[src/rtl/mux_pkg.sv]
// Shared constants and helpers for the registered round-robin multiplexer.
package mux_pkg;

  localparam logic MODE_FIXED = 1'b0;
  localparam logic MODE_RR    = 1'b1;

  // Index width for n items, never narrower than one bit.
  function automatic int clog2(input int n);
    int r;
    r = 0;
    while ((1 << r) < n) r++;
    return (r < 1) ? 1 : r;
  endfunction

endpackage

[src/rtl/rr_arbiter.sv]
// Round-robin arbiter: the first valid channel at or after ptr wins, wrapping at NCH.
module rr_arbiter
  import mux_pkg::*;
#(
  parameter  int NCH  = 3,
  localparam int SELW = clog2(NCH)
) (
  input  logic [NCH-1:0]  valid,
  input  logic [SELW-1:0] ptr,
  output logic [NCH-1:0]  grant,
  output logic [SELW-1:0] idx,
  output logic            any
);

  always_comb begin
    grant = '0;
    idx   = '0;
    any   = 1'b0;
    // Upper segment [ptr, NCH-1] first, then the wrapped segment [0, ptr-1].
    for (int i = 0; i < NCH; i++) begin
      if (!any && valid[i] && (i >= int'(ptr))) begin
        any = 1'b1;
        idx = SELW'(i);
      end
    end
    for (int i = 0; i < NCH; i++) begin
      if (!any && valid[i] && (i < int'(ptr))) begin
        any = 1'b1;
        idx = SELW'(i);
      end
    end
    if (any) grant[idx] = 1'b1;
  end

endmodule

[src/rtl/mux_rr_pipe.sv]
// N-channel registered multiplexer with valid/ready handshake on every channel
// and on the output, selecting either a fixed channel or round-robin.
module mux_rr_pipe
  import mux_pkg::*;
#(
  parameter  int WIDTH = 32,
  parameter  int NCH   = 3,
  localparam int SELW  = clog2(NCH)
) (
  input  logic                 clk,
  input  logic                 rst_n,
  input  logic [NCH*WIDTH-1:0] IN_DATA,
  input  logic [NCH-1:0]       IN_VALID,
  output logic [NCH-1:0]       IN_READY,
  input  logic                 MODE,
  input  logic [SELW-1:0]      S,
  output logic [WIDTH-1:0]     Y,
  output logic                 Y_VALID,
  input  logic                 Y_READY,
  output logic [SELW-1:0]      Y_SEL
);

  logic [SELW-1:0]  ptr;
  logic [NCH-1:0]   rr_grant, fix_grant, g_onehot;
  logic [SELW-1:0]  rr_idx, fix_idx, g_idx;
  logic             rr_any, fix_any, g_any;
  logic             load;
  logic [WIDTH-1:0] g_data;

  rr_arbiter #(.NCH(NCH)) u_rr_arbiter (
    .valid (IN_VALID),
    .ptr   (ptr),
    .grant (rr_grant),
    .idx   (rr_idx),
    .any   (rr_any)
  );

  // An out-of-range S matches no channel, so it simply yields no grant.
  always_comb begin
    fix_grant = '0;
    fix_any   = 1'b0;
    fix_idx   = S;
    for (int i = 0; i < NCH; i++) begin
      if ((S == SELW'(i)) && IN_VALID[i]) begin
        fix_any      = 1'b1;
        fix_grant[i] = 1'b1;
      end
    end
  end

  always_comb begin
    if (MODE == MODE_RR) begin
      g_any    = rr_any;
      g_idx    = rr_idx;
      g_onehot = rr_grant;
    end else begin
      g_any    = fix_any;
      g_idx    = fix_idx;
      g_onehot = fix_grant;
    end
  end

  always_comb begin
    g_data = '0;
    for (int i = 0; i < NCH; i++) begin
      if (g_idx == SELW'(i)) g_data = IN_DATA[i*WIDTH +: WIDTH];
    end
  end

  // rst_n gates load so that no producer is told its word was taken while in reset.
  assign load     = rst_n && (!Y_VALID || Y_READY);
  assign IN_READY = (load && g_any) ? g_onehot : '0;

  always_ff @(posedge clk or negedge rst_n) begin
    if (!rst_n) begin
      Y       <= '0;
      Y_VALID <= 1'b0;
      Y_SEL   <= '0;
      ptr     <= '0;
    end else if (load) begin
      if (g_any) begin
        Y       <= g_data;
        Y_SEL   <= g_idx;
        Y_VALID <= 1'b1;
        if (MODE == MODE_RR)
          ptr <= (int'(g_idx) == NCH - 1) ? '0 : g_idx + SELW'(1);
      end else begin
        Y_VALID <= 1'b0;
      end
    end
  end

endmodule

[config.mk]
export PLATFORM = ihp-sg13g2
export DESIGN_NAME = mux_rr_pipe
export DESIGN_NICKNAME = d
export VERILOG_FILES = /design/src/rtl/mux_pkg.sv /design/src/rtl/rr_arbiter.sv /design/src/rtl/mux_rr_pipe.sv
export SDC_FILE = /design/constraint.sdc
export NUM_CORES = 1
export LEC_CHECK = 0
export ABC_AREA = 1
export BUFFER_PORTS_ARGS = -buffer_cell sg13g2_buf_2
export CAP_MARGIN = 40
export CORE_ASPECT_RATIO = 1.4
export CORE_MARGIN = 20
export CORE_UTILIZATION = 53
export CTS_BUF_LIST = sg13g2_buf_4
export CTS_CLUSTER_SIZE = 5
export DETAILED_ROUTE_END_ITERATION = 7
export GPL_TIMING_DRIVEN = 0
export PLACE_DENSITY_LB_ADDON = 0.15
export SLEW_MARGIN = 30
export SYNTH_ARGS = -nofsm -noshare
export SYNTH_HDL_FRONTEND = slang
export SYNTH_SLANG_ARGS = --single-unit
export TNS_END_PERCENT = 20
[constraint.sdc]
create_clock -name clk -period 2.5 [get_ports clk]
set_input_delay 0.375 -clock clk [delete_from_list [all_inputs] [get_ports clk]]
set_output_delay 0.375 -clock clk [all_outputs]
set_load 0.01 [all_outputs]
==> qor.yml, run 1 <==
status:
  outcome: "finished clean"
placement:
  io_buffers: 142
  post_dp_cell_area_sq_um: 6292
  hpwl_mm: 12.24
  gp_congestion: 0.5685
yosys:
  avgSynthCellArea_sq_um: 12.74
  syn-num-nets: 480
  synth_xor_area_share_pct: 0
  yosysWarningCount: 1
  yosys.area.top_type: "dfrbpq_1"
  synth_most_common_cell: "nand2_1"
  yosysUniqueCellTypes: 18
  synth_comb_area_leader: "simple AND/OR/NAND/NOR gates"
  synth_flop_cell: "dfrbpq_1"
  syn_inst: 375
  muxShareOfSynthArea_pct: 0
  synth_seq_cells: 37
  synth_compound_area_share_pct: 1.291
  yosys.area_share.simple_pct: 53.99
  synth_common_cells: "nand2_1, nor2_1, nand3_1"
  syn_area_sq_um: 4779
  yosys.area.top_type_share_pct: 37.93
  ys_seq_area_share_pct: 37.93
  synth.area.top_cells: "dfrbpq_1, nand2_1, nor2_1, nand2_2, nand4_1"
sta:
  finalSetupViolations: 0
  slew_viol_final: 0
  finalHoldViolations: 0
  tns_ps: 0
  clock_skew_ps: 6.540
  whs_ps: 314.3
  drv_fanout: 0
  rsz0062_at_grt: "false"
  fmax_mhz: 507.7
  max-slew-margin-rel_pct: 88.57
  min_period_over_period_pct: 78.79
  min_period_ps: 1970
  worstMarginPinSlew_ps: 286.7
cells_and_area:
  fill_cells: 468
  fin_util_pct: 73.72
  finalNetCount: 664
  antenna_cells: 0
  drive_gt1_share_pct: 40.36
  area_growth_pct: 34.74
  design_area_sq_um: 6439
floorplanning:
  nWellTaps: 0
  die-area_sq_um: 18320
  core_sq_um: 8735
  rows: 29
  start_util_pct: 54.72
  die_y_microns: 152.4
  io_pins: 143
  dieWidth_microns: 120.3
min_path:
  hold_depth: 1
  min_path_type: "register to register"
  hold_start: "Y_SEL[0]"
  min_to: "Y_SEL[0]"
clocking:
  cts_buffers: 9
  clkTransAtPathRegs_ps: 40
  clock_path_buffers: 2
  ctsRootBufferMaster: "buf_4"
  hold_buffers: 0
  cts_tree: "built"
  clock-sinks: 37
  ctsResizeCount: 0
  cts_setup_buffers: 0
  worstSkewPairLatency_ps: 230
  htree_num_levels: 3
setup_path:
  regToRegStartpoint: "ptr[0]"
  crit_path_start_kind: "register"
  rrSetupSlack_ps: 780
  critPathTopFamily: "buffers and inverters"
  crit_fanout: 8
  critPathMostFrequentCell: "nand2_2"
  path_depth: 12
  rr_worst_depth: 14
  cp.required_ps: 2120
  max_stage_delay_ps: 220
  worst-setup-path-type: "register to output pin"
  arrival_ps: 1590
  cpMaxStageDelayCell: "dfrbpq_1"
  path_cells: "nand2_2, nand2_1, nand3_1, nand2_2, nand3_1, buf_2, nand2_2, buf_1, buf_1, nand2_1, inv_1, buf_2"
  endpoint_kind: "output pin"
  critPathBufInv: 5
  worstReg2RegEnd: "Y[23]"
routing:
  dr.pass1.iters: 4
  ant_nets: 0
  viasPerCell: 5.498
  drc: 0
  wl_per_cell_microns: 25.88
  vias: 3079
  wl_mm: 14.49
  drtIter0Drc: 245
pwr:
  ir_drop_v: 0.004919
  p_leak_uw: 0.1767
  total_power_uw: 1958
  p_per_area_nw_per_um2: 304.0
global_routing:
  grt_pass1_vias: 3104
  antenna_found_initial: 0
  grt_pass1_wl_mm: 21.66
  grt_max_degree: 9
  use_metal2_pct: 30.03
  grtUsagemetal3_pct: 15.12
  grt.total_usage_pct: 10.95
  grt-busiest-layer: "Metal2"
  grt_overflow: 0
  metal4_usage_pct: 0.3553
run:
  drv_cap: 0
-- power breakdown --
part | switching [uW] | internal (uW)
clock network | 144 | 136
registers | 53.4 | 1000
logic | 334 | 288
total | 532 | 1430
-- cell type report --
class,count,area [sq um],share of cell area [%]
Sequential cell,37,1813,28.15
Timing Repair Buffer,173,1513,23.50
Inverter,12,70.76,1.099
Clock buffer,9,130.6,2.029
Multi-Input combinational cell,299,2642,41.03
Buffer,27,254.0,3.945
Clock inverter,3,16.33,0.2536
-- state kept, by name (all words and copies together), names as in the netlist --
signal	cells
Y_SEL	2
ptr	2
Y	32
Y_VALID	1
-- metal layers --
metal | routed length [microns] | share of wire, %
Metal2 | 7932 | 55
Metal3 | 5636 | 39
Metal4 | 921 | 6.4
Metal5 | 0 | 0
-- placed cells by master, fill, tap and decap left out, drive strengths merged --
| cell | count |
|---|---|
| buf | 209 |
| dfrbpq | 37 |
| o21ai | 2 |
| a21o | 2 |
| nand2 | 116 |
| inv | 15 |
| a21oi | 2 |
| nand3 | 39 |
| nand4 | 34 |
| nand2b | 5 |
| nor2 | 93 |
| nor2b | 6 |
-- logic make-up (layout without fill, tap and decap cells) --
family / after synthesis / in the layout
and+or+nand+nor: 293 / 293
buffers and inverters: 39 / 224
DFF: 37 / 37
AOI/OAI and AO/OA: 6 / 6
-- worst max path at each step --
stage                     start     endpoint  slack, ps
floorplan           IN_VALID[1]  IN_READY[2]       1030
global placement          rst_n  IN_READY[1]        390
detailed placement        rst_n        Y[27]        480
CTS                      ptr[0]  IN_READY[2]        500
global route             ptr[0]  IN_READY[2]        340
finish                   ptr[0]  IN_READY[2]        530
-- stage by stage --
| stage | std cells | worst slack (ps) |
|---|---|---|
| global placement | 517 | 388.9 |
| CTS | 560 | 504.1 |
| global route | 560 | 339.3 |
| detailed placement | 548 | 476.0 |
| floorplan | 375 | 1034 |
| finish | 560 | 530.3 |
No activity file was read; power rests on OpenSTA's default activity.
==> run 2: changes to the inputs <==
--- a/config.mk
+++ b/config.mk
@@ -10,7 +10,7 @@
 export CAP_MARGIN = 40
 export CORE_ASPECT_RATIO = 1.4
 export CORE_MARGIN = 20
-export CORE_UTILIZATION = 53
+export CORE_UTILIZATION = 50
 export CTS_BUF_LIST = sg13g2_buf_4
 export CTS_CLUSTER_SIZE = 5
 export DETAILED_ROUTE_END_ITERATION = 7
==> constraint.sdc (replaced) <==
create_clock -name clk -period 1.85 [get_ports clk]
set_input_delay 0.2775 -clock clk [delete_from_list [all_inputs] [get_ports clk]]
set_output_delay 0.2775 -clock clk [all_outputs]
set_load 0.01 [all_outputs]
==> run 2 against run 1 <==
Register-to-register slack got worse by 610 ps. Sequential power increased by 35%. Critical path depth unchanged. Via count increased by 1.5%. Critical endpoint is now IN_READY[1].
==> qor.yml, run 2 (synthesis results as in run 1) <==
status:
  outcome: "finished clean"  # unchanged
sta:
  worstMarginPinSlew_ps: 267.0  # was 286.7 ps
  slew_viol_final: 0  # unchanged
  min_period_over_period_pct: 91.40
  rsz0062_at_grt: "false"  # unchanged
  drv_fanout: 0  # unchanged
  fmax_mhz: 591.4
  finalSetupViolations: 0  # unchanged
  clock_skew_ps: 2.341  # was 6.540 ps
  whs_ps: 299.4  # was 314.3 ps
  tns_ps: 0  # unchanged
  max-slew-margin-rel_pct: 89.35  # was 88.57%
  finalHoldViolations: 0  # unchanged
  min_period_ps: 1691
cells_and_area:
  finalNonFillerCells: 563  # was 560
  area_growth_pct: 35.88  # was 34.74%
  multi_input_area_sq_um: 2653  # was 2642 sq um
  layout_common_cells: "buf_2, nand2_1, nor2_1"  # unchanged
  seqCellArea_sq_um: 1814  # was 1813 sq um
  antenna_cells: 0  # unchanged
  largest_register: "Y"  # unchanged
  largestRegisters: "Y: 32 flops, Y_SEL: 2 flops, ptr: 2 flops"  # unchanged
  finalNetCount: 667  # was 664
  fill_cells: 499  # was 468
  layout_commonest_cell: "buf_2"  # unchanged
  largest_register_ffs: 32  # unchanged
  drive_gt1_share_pct: 41.74  # was 40.36%
routing:
  dr.pass1.iters: 4  # unchanged
  wl_mm: 14.49  # about the same
  dr_wl_metal4_microns: 473  # was 921 microns
  drc: 0  # unchanged
  viasPerCell: 5.551  # was 5.498
  wl_metal2_mm: 8.342  # was 7.932 mm
  metal3_length_mm: 5.666  # was 5.636 mm
  ant_nets: 0  # unchanged
  vias: 3125  # was 3,079
  wl_per_cell_microns: 25.74  # was 25.88 microns
  drtIter0Drc: 170  # was 245
clocking:
  ctsRootBufferMaster: "buf_4"  # unchanged
  hold_buffers: 0  # unchanged
  cts_tree: "built"  # unchanged
  clkTransAtPathRegs_ps: 40  # about the same
  htree_num_levels: 3  # unchanged
  clock_path_buffers: 2  # unchanged
  clock-sinks: 37  # unchanged
  cts_buffers: 9  # unchanged
  worstSkewPairLatency_ps: 230  # about the same
global_routing:
  grt_overflow: 0  # unchanged
  grt_pass1_wl_mm: 21.41  # was 21.66 mm
  antenna_found_initial: 0  # unchanged
  grt_max_degree: 9  # unchanged
  grt.total_usage_pct: 10.38  # was 10.95%
  grt_pass1_vias: 3041  # was 3,104
pwr:
  p_leak_uw: 0.1887  # was 0.1767 uW
  ir_drop_v: 0.007501  # was 0.004919 V
  p_per_area_nw_per_um2: 408.5  # was 304.0 nW/um^2
setup_path:
  worstReg2RegEnd: "Y[16]"  # was Y[23]
  regToRegStartpoint: "ptr[0]"  # unchanged
  critical_path.startpoint: "ptr[0]"  # unchanged
  crit_fanout: 8  # unchanged
  max_stage_delay_ps: 210  # was 220 ps
  path_cells: "nand2_2, nand2_1, nand3_1, nor2_2, nor2_2, nand2_2, nand2_1, buf_2, inv_1, buf_2, nor2_1, buf_2"  # was nand2_2, nand2_1, nand3_1, nand2_2, nand3_1, buf_2, nand2_2, buf_1, buf_1, nand2_1, inv_1, buf_2
  rrSetupSlack_ps: 170  # was 780 ps
  arrival_ps: 1410  # was 1590 ps
  cpMaxStageDelayCell: "dfrbpq_2"  # was dfrbpq_1
  worst-setup-path-type: "register to output pin"  # unchanged
  cp.required_ps: 1570  # was 2120 ps
  endpoint_kind: "output pin"  # unchanged
  rr_worst_depth: 15  # was 14
  critPathMostFrequentCell: "buf_2"  # was nand2_2
  crit_path_start_kind: "register"  # unchanged
floorplanning:
  die-area_sq_um: 19090  # was 18,320 sq um
  start_util_pct: 53.12  # was 54.72%
  io_pins: 143  # unchanged
  nWellTaps: 0  # unchanged
  core_sq_um: 8998  # was 8735 sq um
  dieWidth_microns: 122.6  # was 120.3 microns
  rows: 29  # unchanged
  die_y_microns: 155.7  # was 152.4 microns
placement:
  hpwl_mm: 12.32  # was 12.24 mm
  dp_cells: 549  # was 548
  io_buffers: 142  # unchanged
  gp_congestion: 0.5953  # was 0.5685
run:
  drv_cap: 0  # unchanged
min_path:
  min_path_type: "input pin to async pin"  # was register to register
run 2: repair_timing:
item,4_1_cts,5_1_grt
resized for setup,4,6
setup endpoints to repair,11,11
setup buffers,0,4
run 2: layout make-up:
class	count	area share [%]
plain buffers	27	3.940
clock buffers	9	2.012
clock inverters	3	0.2515
inverters	12	1.090
multi-input cells	299	40.85
flip-flops and latches	37	27.94
repair buffers	176	23.92
run 2: worst max-delay path by stage:
stage | endpoint | cells after the start
2_1_floorplan | IN_READY[2] | 9
3_3_place_gp | IN_READY[1] | 8
3_5_place_dp | Y[28] | 14
4_1_cts | IN_READY[1] | 11
5_1_grt | IN_READY[2] | 12
6_report | IN_READY[1] | 12
run 2: critical path, delay by kind of cell (launching register included):
kind / cells / cell delay, ps
simple gates: 8 / 580
buf+inv: 4 / 400
flops: 1 / 210
run 2: metrics by stage:
step / util, % / total power (uW) / cell area, sq um / setup slack [ps]
after floorplan: - / 1878 / 4779 / 578.7
after global placement: 67.43 / 2226 / 6067 / -54.85
after detailed placement: 70.01 / 2280 / 6300 / -358.0
after CTS: 71.71 / 2657 / 6452 / 15.42
after global routing: 72.17 / 2789 / 6494 / 6.630
final: 72.17 / 2653 / 6494 / 159.1
run 2: metal layers:
layer / part of all wire [%] / GRT usage (%)
Metal4: 3.3 / 0.2010
Metal5: 0.048 / 0
Metal2: 58 / 29.80
Metal3: 39 / 13.87
run 2: power by group:
group	switching [uW]	internal [uW]	total (uW)
Sequential	70.8	1360	1430
Clock	192	183	375
Combinational	455	396	852
Total	718	1930	2650
==> run 3: changes to the inputs <==
--- a/config.mk
+++ b/config.mk
@@ -5,7 +5,6 @@
 export SDC_FILE = /design/constraint.sdc
 export NUM_CORES = 1
 export LEC_CHECK = 0
-export ABC_AREA = 1
 export BUFFER_PORTS_ARGS = -buffer_cell sg13g2_buf_2
 export CAP_MARGIN = 40
 export CORE_ASPECT_RATIO = 1.4
==> run 3 against run 2 <==
Design area hardly changed. Largest power group unchanged. Total power is 0.21% lower. Critical endpoint unchanged. Largest cell class unchanged. Setup slack worse by 45 ps. Synthesized area is 0.15% lower.
==> qor.yml, run 3 <==
status:
  outcome: "finished clean"  # unchanged
placement:
  gp_congestion: 0.5875  # was 0.5953
  dp_cells: 496  # was 549
  io_buffers: 140  # was 142
  place_ws_ps: -252.9  # was -358.0 ps
  hpwl_mm: 12.56  # was 12.32 mm
floorplanning:
  dieWidth_microns: 122.6  # about the same
  start_util_pct: 53.03  # was 53.12%
  nWellTaps: 0  # unchanged
  die_y_microns: 155.6  # was 155.7 microns
  io_pins: 143  # unchanged
  die-area_sq_um: 19070  # was 19,090 sq um
  core_sq_um: 8998  # unchanged
  rows: 29  # unchanged
setup_path:
  critPathTopFamily: "buffers and inverters"  # was simple AND/OR/NAND/NOR gates
  worst-setup-path-type: "input pin to output pin"  # was register to output pin
  path_depth: 11  # was 12
  critical_path.startpoint: "MODE"  # was ptr[0]
  worstReg2RegEnd: "Y[25]"  # was Y[16]
  cp.required_ps: 1570  # about the same
  critPathMostFrequentCell: "buf_2"  # unchanged
  cpMaxStageDelayCell: "buf_1"  # was dfrbpq_2
  crit_path_start_kind: "input pin"  # was register
  rrSetupSlack_ps: 390  # was 170 ps
  endpoint_kind: "output pin"  # unchanged
  critPathCapture: "IN_READY[1]"  # unchanged
  crit_fanout: 8  # unchanged
  path_cells: "buf_8, buf_1, and2_1, buf_2, buf_2, buf_1, nand2_1, nor2_1, nor2b_1, nor2_1, buf_2"  # was nand2_2, nand2_1, nand3_1, nor2_2, nor2_2, nand2_2, nand2_1, buf_2, inv_1, buf_2, nor2_1, buf_2
  regToRegStartpoint: "Y_VALID"  # was ptr[0]
  arrival_ps: 1460  # was 1410 ps
  critPathBufInv: 6  # was 4
  rr_worst_depth: 9  # was 15
  max_stage_delay_ps: 170  # was 210 ps
cells_and_area:
  finalNetCount: 615  # was 667
  seqCellArea_sq_um: 1813  # was 1814 sq um
  multi_input_area_sq_um: 2440  # was 2653 sq um
  largest_register_ffs: 32  # unchanged
  layout_commonest_cell: "buf_2"  # unchanged
  largestRegisters: "Y: 32 flops, Y_SEL: 2 flops, ptr: 2 flops"  # unchanged
  antenna_cells: 0  # unchanged
  layout_common_cells: "buf_2, nand3_1, buf_1"  # was buf_2, nand2_1, nor2_1
  finalNonFillerCells: 511  # was 563
  largest_register: "Y"  # unchanged
  fill_cells: 476  # was 499
  drive_gt1_share_pct: 38.75  # was 41.74%
  area_growth_pct: 36.01  # was 35.88%
sta:
  clock_skew_ps: 3.349  # was 2.341 ps
  drv_fanout: 0  # unchanged
  fmax_mhz: 576.1  # was 591.4 MHz
  min_period_over_period_pct: 93.82  # was 91.40%
  worstMarginPinSlew_ps: 248.4  # was 267.0 ps
  slew_viol_final: 0  # unchanged
  finalSetupViolations: 0  # unchanged
  setup_ws_ps: 114.3  # was 159.1 ps
  rsz0062_at_grt: "false"  # unchanged
  max-slew-margin-rel_pct: 90.09  # was 89.35%
  whs_ps: 286.4  # was 299.4 ps
  finalHoldViolations: 0  # unchanged
  tns_ps: 0  # unchanged
  min_period_ps: 1736  # was 1691 ps
routing:
  wl_per_cell_microns: 29.14  # was 25.74 microns
  dr.pass1.iters: 4  # unchanged
  wl_mm: 14.89  # was 14.49 mm
  dr_wl_metal4_microns: 746  # was 473 microns
  metal3_length_mm: 5.896  # was 5.666 mm
  vias: 3214  # was 3,125
  wl_metal2_mm: 8.249  # was 8.342 mm
  drtIter0Drc: 266  # was 170
  ant_nets: 0  # unchanged
  drc: 0  # unchanged
  viasPerCell: 6.290  # was 5.551
global_routing:
  grt_max_degree: 9  # unchanged
  grt_overflow: 0  # unchanged
  antenna_found_initial: 0  # unchanged
  grt_pass1_vias: 3197  # was 3,041
  grt.total_usage_pct: 10.59  # was 10.38%
  grt_pass1_wl_mm: 21.95  # was 21.41 mm
clocking:
  htree_num_levels: 3  # unchanged
  clock-sinks: 37  # unchanged
  hold_buffers: 0  # unchanged
  clkTransAtPathRegs_ps: 40  # about the same
  ctsRootBufferMaster: "buf_4"  # unchanged
  cts_tree: "built"  # unchanged
  clock_path_buffers: 2  # unchanged
  cts_buffers: 9  # unchanged
  worstSkewPairLatency_ps: 230  # about the same
pwr:
  p_leak_uw: 0.1964  # was 0.1887 uW
  sequentialPowerShare_pct: 53.7  # was 53.8%
  p_per_area_nw_per_um2: 407.9  # was 408.5 nW/um^2
  power.internal_uw: 1928  # was 1935 uW
  pwr-share-clk_pct: 14.0  # was 14.1%
  p_sw_share_pct: 27.17  # was 27.06%
  ir_drop_v: 0.002678  # was 0.007501 V
  combPwrFrac_pct: 32.3  # was 32.1%
  switchingPower_uw: 719.2  # was 717.8 uW
  total_power_uw: 2647  # was 2653 uW
yosys:
  synth_seq_cells: 37  # unchanged
  synth.area.top_cells: "dfrbpq_1, nand3_1, a221oi_1, o21ai_1, a21oi_2"  # was dfrbpq_1, nand2_1, nor2_1, nand2_2, nand4_1
  yosys.area.top_type_share_pct: 37.99  # was 37.93%
  avgSynthCellArea_sq_um: 14.91  # was 12.74 sq um
  ys_seq_area_share_pct: 37.99  # was 37.93%
  yosys.area.top_type: "dfrbpq_1"  # unchanged
  yosysWarningCount: 1  # unchanged
  syn_inst: 320  # was 375
  synth_common_cells: "nand3_1, nor2_1, o21ai_1"  # was nand2_1, nor2_1, nand3_1
  syn_area_sq_um: 4772  # was 4779 sq um
  syn-num-nets: 425  # was 480
  synth_flop_cell: "dfrbpq_1"  # unchanged
  yosysUniqueCellTypes: 23  # was 18
  synth_most_common_cell: "nand3_1"  # was nand2_1
run:
  drv_cap: 0  # unchanged
min_path:
  hold_depth: 3
  min_path_type: "input pin to register"  # was input pin to async pin
[run 3: logic make-up after synthesis]
| group | after synthesis | share of synthesized area (%) |
|---|---|---|
| compound gates | 114 | 28.14 |
| mux | 1 | 0.3802 |
| flops | 37 | 37.99 |
| simple gates | 127 | 22.62 |
| buf+inv | 41 | 10.87 |
[run 3: layout make-up]
class / instances / area share [%]
flip-flops and latches: 37 / 27.93
multi-input cells: 242 / 37.60
inverters: 6 / 0.5032
plain buffers: 35 / 7.576
clock buffers: 9 / 2.013
clock inverters: 3 / 0.2516
repair buffers: 179 / 24.13
[run 3: worst register-to-register path: stages, from the launching register on]
cell and delay [ps]:
dfrbpq_1 190, inv_1 40, o21ai_1 80, a221oi_1 110
buf_4 150, buf_8 80, buf_1 210, buf_8 140
buf_1 220, a21oi_2 110
[run 3: metrics by stage]
stage / utilization (%) / instance area (sq um)
after detailed placement: 70.05 / 6303
after CTS: 71.73 / 6454
after global routing: 72.13 / 6490
after floorplan: - / 4772
after global placement: 67.15 / 6042
final: 72.13 / 6490
[run 3: per-layer routing]
metal | track usage [%] | share of wire, %
Metal3 | 14.68 | 40
Metal5 | 0 | 0
Metal2 | 29.42 | 55
Metal4 | 0.4774 | 5.0
[run 3: how the worst min path moves through the flow]
stage                           start     to  slack [ps]
after floorplan                  Y[0]   Y[0]         310
after global placement           Y[6]   Y[6]         290
after detailed placement         Y[2]   Y[2]         290
after CTS                 IN_DATA[94]  Y[30]         280
after global routing      IN_DATA[94]  Y[30]         270
final                     IN_DATA[94]  Y[30]         290
[run 3: power groups by stage]
stage	logic, uW	clock network (uW)	registers (uW)
after floorplan	406	0	1470
after global placement	783	0	1420
after detailed placement	848	0	1430
after CTS	850	380	1420
after global routing	927	411	1440
final	855	371	1420
[run 3: repair_timing]
action	4_1_cts	5_1_grt
setup buffers	0	3
setup endpoints to repair	11	18
cloned	0	0
gates resized for setup	2	4
